### src/rtl/uart_echo_buffer.sv
// uart_echo_buffer: FIFO-buffered echo between the uart core's receive and transmit handshakes,
// with optional case folding, CR->CR,LF expansion, sticky overflow and a saturating RX-error count.
module uart_echo_buffer #(
  parameter int DATA_WIDTH  = 8,
  parameter int DEPTH       = 16,
  parameter int CASE_MODE   = 0,
  parameter int CRLF_EXPAND = 0
) (
  input  logic                    clk,
  input  logic                    rst_n,
  input  logic                    enable,
  input  logic                    rx_valid,
  input  logic [DATA_WIDTH-1:0]   rx_data,
  input  logic                    rx_error,
  input  logic                    tx_busy,
  output logic                    tx_start,
  output logic [DATA_WIDTH-1:0]   tx_data,
  output logic [$clog2(DEPTH):0]  fifo_level,
  output logic                    overflow,
  input  logic                    overflow_clr,
  output logic [7:0]              err_count,
  output logic [1:0]              dbg_state
);
  localparam int AW = $clog2(DEPTH);
  localparam logic [AW-1:0] PTR_ONE  = AW'(1);
  localparam logic [AW:0]   LVL_ONE  = (AW+1)'(1);
  localparam logic [AW:0]   LVL_FULL = (AW+1)'(DEPTH);

  localparam logic [1:0] ST_IDLE = 2'd0;
  localparam logic [1:0] ST_REQ  = 2'd1;
  localparam logic [1:0] ST_BUSY = 2'd2;

  localparam logic [DATA_WIDTH-1:0] CH_CR    = DATA_WIDTH'(8'h0D);
  localparam logic [DATA_WIDTH-1:0] CH_LF    = DATA_WIDTH'(8'h0A);
  localparam logic [DATA_WIDTH-1:0] LC_A     = DATA_WIDTH'(8'h61);
  localparam logic [DATA_WIDTH-1:0] LC_Z     = DATA_WIDTH'(8'h7A);
  localparam logic [DATA_WIDTH-1:0] UC_A     = DATA_WIDTH'(8'h41);
  localparam logic [DATA_WIDTH-1:0] UC_Z     = DATA_WIDTH'(8'h5A);
  localparam logic [DATA_WIDTH-1:0] CASE_OFS = DATA_WIDTH'(8'h20);

  logic [DATA_WIDTH-1:0] r_mem [DEPTH];
  logic [AW-1:0]         r_wr_ptr;
  logic [AW-1:0]         r_rd_ptr;
  logic [AW:0]           r_level;
  logic                  r_overflow;
  logic [7:0]            r_err_count;
  logic [1:0]            r_state;
  logic                  r_tx_start;
  logic [DATA_WIDTH-1:0] r_tx_data;
  logic                  r_lf_pending;

  logic                  w_full;
  logic                  w_empty;
  logic                  w_rx_ok;
  logic                  w_pop;
  logic                  w_push;
  logic                  w_drop;
  logic                  w_is_cr;
  logic [DATA_WIDTH-1:0] w_head;
  logic [DATA_WIDTH-1:0] w_folded;

  assign w_full  = (r_level == LVL_FULL);
  assign w_empty = (r_level == '0);
  assign w_head  = r_mem[r_rd_ptr];
  assign w_rx_ok = rx_valid && !rx_error && enable;
  assign w_pop   = (r_state == ST_IDLE) && enable && !r_lf_pending && !w_empty;
  // A full FIFO still accepts a byte when the head leaves on the same edge.
  assign w_push  = w_rx_ok && (!w_full || w_pop);
  assign w_drop  = w_rx_ok && w_full && !w_pop;
  assign w_is_cr = (CRLF_EXPAND == 1) && (DATA_WIDTH == 8) && (w_head == CH_CR);

  always_comb begin
    w_folded = w_head;
    if (DATA_WIDTH == 8) begin
      if (CASE_MODE == 1 && w_head >= LC_A && w_head <= LC_Z)
        w_folded = w_head - CASE_OFS;
      else if (CASE_MODE == 2 && w_head >= UC_A && w_head <= UC_Z)
        w_folded = w_head + CASE_OFS;
    end
  end

  always_ff @(posedge clk) begin
    if (w_push) r_mem[r_wr_ptr] <= rx_data;
  end

  always_ff @(posedge clk or negedge rst_n) begin
    if (!rst_n) begin
      r_wr_ptr    <= '0;
      r_rd_ptr    <= '0;
      r_level     <= '0;
      r_overflow  <= 1'b0;
      r_err_count <= 8'd0;
    end else begin
      if (w_push) r_wr_ptr <= r_wr_ptr + PTR_ONE;
      if (w_pop)  r_rd_ptr <= r_rd_ptr + PTR_ONE;
      case ({w_push, w_pop})
        2'b10:   r_level <= r_level + LVL_ONE;
        2'b01:   r_level <= r_level - LVL_ONE;
        default: r_level <= r_level;
      endcase
      if (w_drop)
        r_overflow <= 1'b1;
      else if (overflow_clr)
        r_overflow <= 1'b0;
      if (rx_valid && rx_error && enable && r_err_count != 8'hFF)
        r_err_count <= r_err_count + 8'd1;
    end
  end

  // Handshake: tx_start is a level request with tx_data held stable; the core acknowledges
  // by raising tx_busy, and a new request is only issued after tx_busy has fallen again.
  always_ff @(posedge clk or negedge rst_n) begin
    if (!rst_n) begin
      r_state      <= ST_IDLE;
      r_tx_start   <= 1'b0;
      r_tx_data    <= '0;
      r_lf_pending <= 1'b0;
    end else begin
      case (r_state)
        ST_IDLE: begin
          if (enable) begin
            if (r_lf_pending) begin
              r_tx_data    <= CH_LF;
              r_lf_pending <= 1'b0;
              r_tx_start   <= 1'b1;
              r_state      <= ST_REQ;
            end else if (!w_empty) begin
              r_tx_data    <= w_folded;
              r_lf_pending <= w_is_cr;
              r_tx_start   <= 1'b1;
              r_state      <= ST_REQ;
            end
          end
        end
        ST_REQ: begin
          if (tx_busy) begin
            r_tx_start <= 1'b0;
            r_state    <= ST_BUSY;
          end
        end
        ST_BUSY: begin
          if (!tx_busy) r_state <= ST_IDLE;
        end
        default: r_state <= ST_IDLE;
      endcase
    end
  end

  assign tx_start   = r_tx_start;
  assign tx_data    = r_tx_data;
  assign fifo_level = r_level;
  assign overflow   = r_overflow;
  assign err_count  = r_err_count;
  assign dbg_state  = r_state;
endmodule
### config.mk
export PLATFORM = ihp-sg13g2
export DESIGN_NAME = uart_echo_buffer
export DESIGN_NICKNAME = d
export VERILOG_FILES = /design/src/rtl/uart_echo_buffer.sv
export SDC_FILE = /design/constraint.sdc
export NUM_CORES = 1
export LEC_CHECK = 0
export BUFFER_PORTS_ARGS = -buffer_cell sg13g2_buf_2
export CAP_MARGIN = 30
export CORE_MARGIN = 20
export CORE_UTILIZATION = 45
export CTS_BUF_LIST = sg13g2_buf_8
export DETAILED_ROUTE_END_ITERATION = 8
export PLACE_DENSITY_LB_ADDON = 0.3
export SETUP_SLACK_MARGIN = 0.15
export SLEW_MARGIN = 20
export SYNTH_ARGS = -nofsm -noshare
export SYNTH_HDL_FRONTEND = slang
export SYNTH_SLANG_ARGS = --single-unit
### constraint.sdc
create_clock -name clk -period 1.7 [get_ports clk]
set_clock_uncertainty 0.05 [all_clocks]
set_input_delay 0.255 -clock clk [delete_from_list [all_inputs] [get_ports clk]]
set_output_delay 0.255 -clock clk [all_outputs]
set_load 0.05 [all_outputs]
==> results of run 1 <==
[cell usage in the layout (no fill, tap or decap), drive strengths merged, types with 8 or more instances in the layout]
| cell type | count |
|---|---|
| mux4 | 33 |
| xnor2 | 14 |
| a21o | 11 |
| nor2 | 13 |
| a22oi | 15 |
| mux2 | 130 |
| nor3 | 9 |
| tiehi | 128 |
| nand2 | 12 |
| nor4 | 8 |
| a21oi | 13 |
| buf | 148 |
| dfrbpq | 161 |
[power groups by stage]
stage	clock, mW	combinational [mW]	sequential [mW]
finish	3.24	3.27	7.55
global route	3.44	3.51	7.66
CTS	3.26	3.28	7.56
detailed placement	0	3.26	7.60
global placement	0	3.21	7.54
floorplan	0	2.54	7.62
[cells by family after synthesis]
logic type,after synthesis,share of synthesized area (%)
muxes,163,25.8
DFF,161,56.2
buffers and inverters,59,6.64
AOI/OAI and AO/OA,44,3.33
other,1,0.0517
and+or+nand+nor,78,6.07
xor gates and xnor gates,19,1.96
[flip-flops by register name (all words and copies together) (netlist names)]
signal and flops:
dbg_state 2, fifo_level 5, r_rd_ptr 4, r_wr_ptr 4, r_mem 128, overflow 1
err_count 8, tx_start 1, tx_data 8
[how the worst max path moves through the flow]
stage / startpoint / end / slack, ps / depth (start not counted)
after floorplan: fifo_level[2]$_DFFE_PN0P_ / r_mem[1][0]$_DFFE_PP_ / 190 / 9
after global placement: enable / r_mem[0][5]$_DFFE_PP_ / 140 / 6
after detailed placement: enable / r_mem[0][4]$_DFFE_PP_ / 110 / 6
after CTS: fifo_level[2]$_DFFE_PN0P_ / r_mem[12][0]$_DFFE_PP_ / 160 / 7
after global routing: fifo_level[2]$_DFFE_PN0P_ / r_mem[14][6]$_DFFE_PP_ / 150 / 6
final: fifo_level[0]$_DFFE_PN0P_ / r_mem[14][0]$_DFFE_PP_ / 260 / 6
[metal layers]
metal	global-route usage (%)	vias to the layer above	share of wire, %
Metal1	-	2381	-
Metal3	10.6	78	42
Metal4	0	0	2.1
Metal5	0	-	0
Metal2	17.8	2108	56
[critical path: cells and delay by family, from the launching register on]
family | cells | cell delay (ps)
AOI/OAI and AO/OA | 1 | 160
buffers and inverters | 1 | 140
DFF | 1 | 220
muxes | 1 | 200
and+or+nand+nor | 3 | 550
[timing repair]
| item | 4_1_cts | 5_1_grt |
|---|---|---|
| gates resized for setup | 1 | 11 |
| hold buffers | 0 | 0 |
| setup endpoints to repair | 4 | 99 |
| pin swaps | 0 | 5 |
| setup buffers | 0 | 4 |
[area by class of cell]
class,instances,area share [%]
timing repair buffer,99,5.78
multi-input combinational,304,32.4
clock buffer,49,7.16
inverter,1,0.0337
tie,128,5.76
sequential,161,48.9
clock inverter,1,0.0337
==> results.ini, run 1 <==
[outcome]
status=complete, but fails checks
violations=max-fanout violations

[sta]
slew_violations=0
whs_ps=95.5
setup_viol=0
worst_pin_slew_ps=431
fin_crit_sh_pct=84.7
hold_viol=0
max_freq_mhz=694
final.setup.tns_ps=0
relSlewSlack_pct=82.8
rsz0062_at_grt=false
fanout_violations=1
fin_ws_ps=260
finalCriticalPeriod_ps=1440

[floorplan]
core_mm2=0.0306
die_h_um=217
dieArea_mm2=0.0469
rows=46
die_w_um=217
initial_utilization_pct=45.9
tap_cells=0
io_pins=40

[detailed_routing]
post_drt_wl_per_cell_um=32.1
vias=4567
postRouteAntennaNets=0
wl_metal2_um=13300
drt-vias-per-instance=6.15
wl_metal3_um=10100
drtIter0Drc=157
routed-wl-metal4_um=510
totalWireLength_um=23900
drt_pass1_iterations=4
drc=0

[layout]
num_antenna_cells=0
utilization_pct=52.7
fin_nets=759
synthToLayoutAreaGrowth_pct=14.9
finalNonFillerCells=743
seqCellArea_mm2=0.00789
multi_input_area_mm2=0.00522
nFillCells=1589
layout-drive-gt1-share_pct=18.2
final_cell_area_mm2=0.0161

[placed_design]
pre_cts_slack_ps=108
hpwl_um=16900
place_area_mm2=0.0149
io_buffers=39
dp_cells=689
gp_congestion=0.477

[clock_network]
clockBufferDepth=3
cts_root_buf=buf_8
clkTransAtPathRegs_ps=30
numCtsBuffers=49
cts_tree=done
cts.sinks=161
htree_num_levels=5
clock_latency_ps=310

[pwr]
peakVddDrop_mv=10.3
power_mw=14.1
leakage_nw=1020
p_switching_mw=3.17
pwr-share-seq_pct=53.7
power_frac_comb_pct=23.3
p_clk_share_pct=23.1
sw_frac_of_total_pct=22.6
p_int_mw=10.9
powerDensity_mw_per_mm2=872

[synthesis]
yosysUniqueCellTypes=38
synthTopCellsByArea=dfrbpq_1 (56%), mux2_1 (16%), mux4_1 (9.0%)
syn_inst=525
synth-seq-cells=161
netlist.area_leader.share_pct=56.2
yosys.area.top_type=dfrbpq_1
ys_top_cells_by_count=dfrbpq_1 (161), mux2_1 (127), mux4_1 (33)
avgSynthCellArea_um2=26.8
syn_area_mm2=0.0140
yosys_warnings=1
ys_seq_area_share_pct=56.2
yosysMostFrequentCell=dfrbpq_1
synth_ff_type=dfrbpq_1

[worst_hold_path]
hold_start=overflow_clr
hold-path-endpoint=overflow$_DFFE_PN0P_
holdPathStages=3
worstHoldPathType=in -> reg

[global_route]
overflow=0
track_usage_pct=6.89
grt_pass1_vias=4926
grt_max_degree=17
grt_pass1_wl_um=36400
antenna_found_initial=0

[critical_path]
worstPathMaxFanout=8
r2r_cells=6
cp_slowest_cell=dfrbpq_1
critPathArrivalTime_ps=1580
worst_setup_path_start_kind=flip-flop
slowest_delay_ps=220
timing.rr.start=fifo_level[0]$_DFFE_PN0P_
worstPathCellList=nor4_2 > and2_2 > a21o_2 > buf_1 > or3_2 > mux2_1
rrSetupSlack_ps=260
required_ps=1830
r2r-end=r_mem[14][0]$_DFFE_PP_
worstSetupEndpointType=flip-flop
crit_type=reg -> reg

[job]
drv_cap=0

Power figures use the tool's default switching activity.
==> run 2, diff against run 1 <==
==> constraint.sdc (replaced) <==
create_clock -name clk -period 1.17 [get_ports clk]
set_clock_uncertainty 0.05 [all_clocks]
set_input_delay 0.1755 -clock clk [delete_from_list [all_inputs] [get_ports clk]]
set_output_delay 0.1755 -clock clk [all_outputs]
set_load 0.05 [all_outputs]
==> run 2 against run 1 <==
Effect of this change:
- the run ends with max-fanout violations, negative setup slack unresolved
- first-iteration DRC count grew 11%
- sequential share of layout area shrank 3.7 points
- count of clock-buffer cells in the layout is the same
- clock power grew 45%
- flip-flop and latch count is the same
- non-clock buffer count grew 71
- register-to-register slack lost 480 ps
- maximum frequency grew 3.7%
- wire length grew 2.4%
- die area is the same
- hold slack lost 56 ps
==> results.ini, run 2 (synthesis gave the netlist of run 1 again) <==
[outcome]
status=complete, but fails checks
violations=max-fanout violations, negative setup slack

[placed_design]
hpwl_um=17600  ; +3.8%
pre_cts_slack_ps=-188  ; -296 ps
dp_cells=733  ; +6.4%
gp_congestion=0.484  ; +1.4%
io_buffers=39  ; unchanged

[sta]
hold_viol=0  ; unchanged
finalCriticalPeriod_ps=1390  ; -51.1 ps
fanout_violations=1  ; unchanged
final.setup.tns_ps=-22150  ; -22150 ps
worst_pin_slew_ps=425  ; -6.42 ps
slew_violations=0  ; unchanged
max_freq_mhz=720  ; +3.7%
rsz0062_at_grt=true
relSlewSlack_pct=83.1  ; +0.26 points
setup_viol=142  ; +142
fin_crit_sh_pct=119  ; +34 points
fin_ws_ps=-219  ; -479 ps

[floorplan]
die_w_um=217  ; unchanged
dieArea_mm2=0.0469  ; unchanged
tap_cells=0  ; unchanged
initial_utilization_pct=45.9  ; unchanged
rows=46  ; unchanged
die_h_um=217  ; unchanged
io_pins=40  ; unchanged
core_mm2=0.0306  ; unchanged

[worst_hold_path]
hold-path-endpoint=r_mem[2][0]$_DFFE_PP_
hold_start=rx_data[0]
holdPathStages=2  ; -1
worstHoldPathType=in -> reg

[clock_network]
htree_num_levels=5  ; unchanged
cts_tree=done
clock_latency_ps=300  ; about the same
cts_root_buf=buf_8
clkTransAtPathRegs_ps=30  ; about the same
numCtsBuffers=49  ; unchanged
clockBufferDepth=3  ; unchanged
cts.sinks=161  ; unchanged

[global_route]
overflow=0  ; unchanged
grt_pass1_wl_um=37500  ; +2.9%
grt_max_degree=17  ; unchanged
grt_pass1_vias=5231  ; +6.2%
antenna_found_initial=0  ; unchanged
track_usage_pct=7.01  ; +0.12 points

[critical_path]
r2r_cells=9  ; +3
worstSetupEndpointType=flip-flop
worst_setup_path_start_kind=flip-flop
worstPathMaxFanout=5  ; -3
r2r-end=r_mem[2][3]$_DFFE_PP_
rrSetupSlack_ps=-220  ; -480 ps
critPathArrivalTime_ps=1520  ; -60 ps
timing.rr.start=fifo_level[2]$_DFFE_PN0P_
crit_type=reg -> reg
required_ps=1300  ; -530 ps

[pwr]
power_mw=21.7  ; +54%
peakVddDrop_mv=13.1  ; +28%
p_clk_share_pct=21.7  ; -1.4 points
sw_frac_of_total_pct=22.6  ; about the same
powerDensity_mw_per_mm2=1240  ; +42%
power_frac_comb_pct=28.1  ; +4.8 points
leakage_nw=964  ; -5.3%
p_int_mw=16.8  ; +54%
p_switching_mw=4.89  ; +54%
pwr-share-seq_pct=50.3  ; -3.4 points

[detailed_routing]
post_drt_wl_per_cell_um=29.9  ; -6.8%
drt_pass1_iterations=4  ; unchanged
vias=4771  ; +4.5%
drt-vias-per-instance=5.85  ; -4.9%
drc=0  ; unchanged
drtIter0Drc=174  ; +11%
postRouteAntennaNets=0  ; unchanged
totalWireLength_um=24400  ; +2.4%

[layout]
utilization_pct=57.1  ; +4.5 points
top_register=r_mem
num_antenna_cells=0  ; unchanged
synthToLayoutAreaGrowth_pct=24.6
mostFrequentLayoutCell=dfrbpq_1
layout_common_cells=dfrbpq_1 (147), tiehi (128), mux2_1 (127)
largest_reg_flops=128  ; unchanged
finalNonFillerCells=816  ; +9.8%
layout-drive-gt1-share_pct=25.7  ; +7.6 points
fin_nets=830  ; +9.4%

[job]
drv_cap=0  ; unchanged

[run 2: cell type report]
class | count | area [um2]
clock buffer | 49 | 1160
clock inverter | 3 | 16.3
fill | 1506 | 13100
inverter | 1 | 5.44
multi-input combinational | 304 | 5290
sequential | 161 | 7910
tie | 128 | 929
timing repair buffer | 170 | 2200
[run 2: power by group through the flow]
stage / combinational [mW] / clock (mW) / sequential [mW]
3_5_place_dp: 5.52 / 0 / 11.0
3_3_place_gp: 5.42 / 0 / 10.9
2_1_floorplan: 3.88 / 0 / 11.1
4_1_cts: 5.92 / 4.75 / 10.9
5_1_grt: 6.46 / 4.97 / 11.0
6_report: 6.08 / 4.69 / 10.9
[run 2: stage by stage]
stage	hold WS, ps	area, um2
floorplan	223	15100
global placement	202	15600
detailed placement	215	15600
CTS	26.3	17200
global route	13.7	17500
finish	39.3	17500
[run 2: metal layers]
layer / vias up / global-route usage [%] / wire (um)
Metal1: 2536 / - / -
Metal2: 2165 / 17.6 / 13400
Metal3: 70 / 10.9 / 10400
Metal4: 0 / 0.290 / 629
Metal5: - / 0 / 0
[run 2: worst max-delay path by stage]
stage                                          from  slack, ps                   endpoint
after floorplan           fifo_level[2]$_DFFE_PN0P_       -230      r_mem[1][0]$_DFFE_PP_
after global placement                     rx_error       -170      r_mem[7][1]$_DFFE_PP_
after detailed placement                   rx_error       -190      r_mem[4][5]$_DFFE_PP_
after CTS                 fifo_level[1]$_DFFE_PN0P_       -170      r_mem[2][1]$_DFFE_PP_
after global routing      fifo_level[0]$_DFFE_PN0P_       -300  fifo_level[2]$_DFFE_PN0P_
final                     fifo_level[2]$_DFFE_PN0P_       -220      r_mem[2][3]$_DFFE_PP_
[run 2: critical path, cell delays in order, from the launching register on]
cell and delay, ps:
dfrbpq_2 190, nor4_2 50, buf_1 70, and2_2 90, a21o_2 180, buf_8 100
buf_8 70, nor4_2 130, buf_4 180, mux2_1 160
[run 2: timing repair]
action,in CTS,in global routing
hold endpoints to repair,2,0
setup endpoints to repair,158,164
pin swaps,16,15
hold buffers,2,0
setup buffers,14,15
resized for setup,45,23
==> run 3, diff against run 2 <==
--- a/config.mk
+++ b/config.mk
@@ -8,7 +8,7 @@
 export BUFFER_PORTS_ARGS = -buffer_cell sg13g2_buf_2
 export CAP_MARGIN = 30
 export CORE_MARGIN = 20
-export CORE_UTILIZATION = 45
+export CORE_UTILIZATION = 50
 export CTS_BUF_LIST = sg13g2_buf_8
 export DETAILED_ROUTE_END_ITERATION = 8
 export PLACE_DENSITY_LB_ADDON = 0.3
==> run 3 against run 2 <==
Effect of this change:
- maximum frequency up 8.8%
- worst setup slack improved by 110 ps
- flip-flop and latch count is the same
- the run still ends with max-fanout violations, negative setup slack unresolved
- clock power is essentially flat
- critical path depth is 2 lower
- largest power group unchanged
- critical path type unchanged
- core utilization increased by 7.3 points
==> results.ini, run 3 (synthesis gave the netlist of run 1 again) <==
[outcome]
status=complete, but fails checks
violations=max-fanout violations, negative setup slack

[clock_network]
clock_latency_ps=300  ; about the same
htree_num_levels=5  ; unchanged
numCtsBuffers=49  ; unchanged
clockBufferDepth=3  ; unchanged
cts.sinks=161  ; unchanged
clkTransAtPathRegs_ps=20  ; about the same
cts_tree=done
cts_root_buf=buf_8

[critical_path]
crit_buf_inv=2  ; -2
worst_path_most_repeated_cell=buf_8
crit_type=reg -> reg
timing.rr.start=fifo_level[2]$_DFFE_PN0P_
critPathArrivalTime_ps=1410  ; -110 ps
setup.worst_path.start=fifo_level[2]$_DFFE_PN0P_
worst_setup_path_start_kind=flip-flop
worstPathCellList=nor4_2 > and2_2 > a21o_2 > buf_8 > or3_2 > buf_8 > mux2_1
worstSetupEndpointType=flip-flop
required_ps=1300  ; about the same
worstPathMaxFanout=8  ; +3
cp_slowest_cell=dfrbpq_2
cp_top_family=simple AND/OR/NAND/NOR gates
slowest_delay_ps=190  ; about the same

[sta]
finalCriticalPeriod_ps=1280  ; -112 ps
setup_viol=132  ; -7.0%
fin_ws_ps=-108  ; +112 ps
rsz0062_at_grt=true
worst_pin_slew_ps=278  ; -146 ps
fin_crit_sh_pct=109  ; -9.6 points
relSlewSlack_pct=88.9  ; +5.8 points
slew_violations=0  ; unchanged
max_freq_mhz=783  ; +8.8%
final.setup.tns_ps=-8740  ; +13410 ps
fanout_violations=1  ; unchanged
hold_viol=0  ; unchanged

[detailed_routing]
postRouteAntennaNets=0  ; unchanged
drc=0  ; unchanged
drt-vias-per-instance=5.83  ; -0.33%
totalWireLength_um=23900  ; -2.0%
drtIter0Drc=197  ; +13%
vias=4703  ; -1.4%
drt_pass1_iterations=4  ; unchanged
post_drt_wl_per_cell_um=29.7  ; -0.92%

[floorplan]
die_w_um=208  ; -4.2%
die_h_um=208  ; -4.2%
core_mm2=0.0272  ; -11%
initial_utilization_pct=51.7  ; +5.9 points
tap_cells=0  ; unchanged
dieArea_mm2=0.0431  ; -8.2%
io_pins=40  ; unchanged
rows=43  ; -6.5%

[layout]
fin_nets=820  ; -1.2%
synthToLayoutAreaGrowth_pct=24.6  ; about the same
finalNonFillerCells=807  ; -1.1%
mostFrequentLayoutCell=dfrbpq_1
num_antenna_cells=0  ; unchanged
layout-drive-gt1-share_pct=25.5  ; -0.21 points
layout_common_cells=dfrbpq_1 (146), tiehi (128), mux2_1 (127)
top_register=r_mem
nFillCells=1208  ; -20%
largest_reg_flops=128  ; unchanged
final_cell_area_mm2=0.0175  ; about the same

[global_route]
overflow=0  ; unchanged
antenna_found_initial=0  ; unchanged
grt_max_degree=17  ; unchanged
track_usage_pct=7.62  ; +0.60 points
grt_pass1_wl_um=36900  ; -1.5%
grt_pass1_vias=5179  ; -0.99%

[worst_hold_path]
worstHoldPathType=in -> reg
hold_start=overflow_clr

[pwr]
powerDensity_mw_per_mm2=1240  ; +0.11%
leakage_nw=751  ; -22%
peakVddDrop_mv=13.7  ; +4.8%

[job]
drv_cap=0  ; unchanged

[placed_design]
hpwl_um=17300  ; -1.3%
gp_congestion=0.478  ; -1.1%
io_buffers=39  ; unchanged
place_area_mm2=0.0156  ; -0.46%
dp_cells=728  ; -0.68%

## run 3: changes by cell type in the layout (fill, tap and decap cells not counted), sizes merged
cell	previous run	this run
dlygate4sd3	2	1
inv	4	5
buf	217	208
## run 3: path summary, 6_finish.rpt
path                                        endpoint  cells after the start  slack [ps]
hold reg to reg             err_count[5]$_DFFE_PN0P_                      1         220
hold / removal                  overflow$_DFFE_PN0P_                      3          20
min in group asynchronous  fifo_level[3]$_DFFE_PN0P_                      1          70
setup / recovery               r_mem[7][0]$_DFFE_PP_                      7        -110
max in group asynchronous     tx_data[5]$_DFFE_PN0P_                      2         710
setup reg to reg               r_mem[7][0]$_DFFE_PP_                      7        -110
## run 3: report_power, final
part           switching (mW)  total (mW)  internal [mW]
registers               0.747        10.9           10.1
clock network            1.62        4.70           3.07
logic                    2.47        6.10           3.63
total                    4.84        21.7           16.9
## run 3: what timing repair did
action / CTS / global route
pin swaps: 31 / 24
setup endpoints to repair: 158 / 159
hold buffers: 1 / 0
endpoints found under the hold margin: 1 / 0
setup buffers: 16 / 9
resized for setup: 53 / 18
## run 3: worst register-to-register path: cells and delay by family, from the launching register on
kind / cells / stage delay [ps]
AOI/OAI and AO/OA: 1 / 160
buffers and inverters: 2 / 200
DFF: 1 / 190
muxes: 1 / 160
and+or+nand+nor: 3 / 410
## run 3: layout make-up
| cell class | count | area (um2) | area share (%) |
|---|---|---|---|
| flip-flops and latches | 161 | 7910 | 45.2 |
| multi-input cells | 304 | 5290 | 30.2 |
| repair buffers | 160 | 2180 | 12.5 |
| clock buffers | 49 | 1160 | 6.60 |
| tie cells | 128 | 929 | 5.31 |
| clock inverters | 4 | 21.8 | 0.124 |
| inverters | 1 | 5.44 | 0.0311 |
## run 3: metal layers
metal	vias up	global-route usage, %	wire, um
Metal2	2160	18.9	13300
Metal5	-	0	9
Metal1	2517	-	-
Metal4	2	0	107
Metal3	24	12.3	10500
## run 3: stage by stage
stage               util (%)  power, mW  setup WS (ps)  hold WS (ps)
detailed placement      57.3       16.2           -207           226
CTS                     63.8       21.6           -114         0.228
floorplan                  -       15.0           -231           223
global placement        57.3       16.1           -186           227
finish                  64.5       21.7           -108          16.7
global route            64.5       22.5           -177         0.417
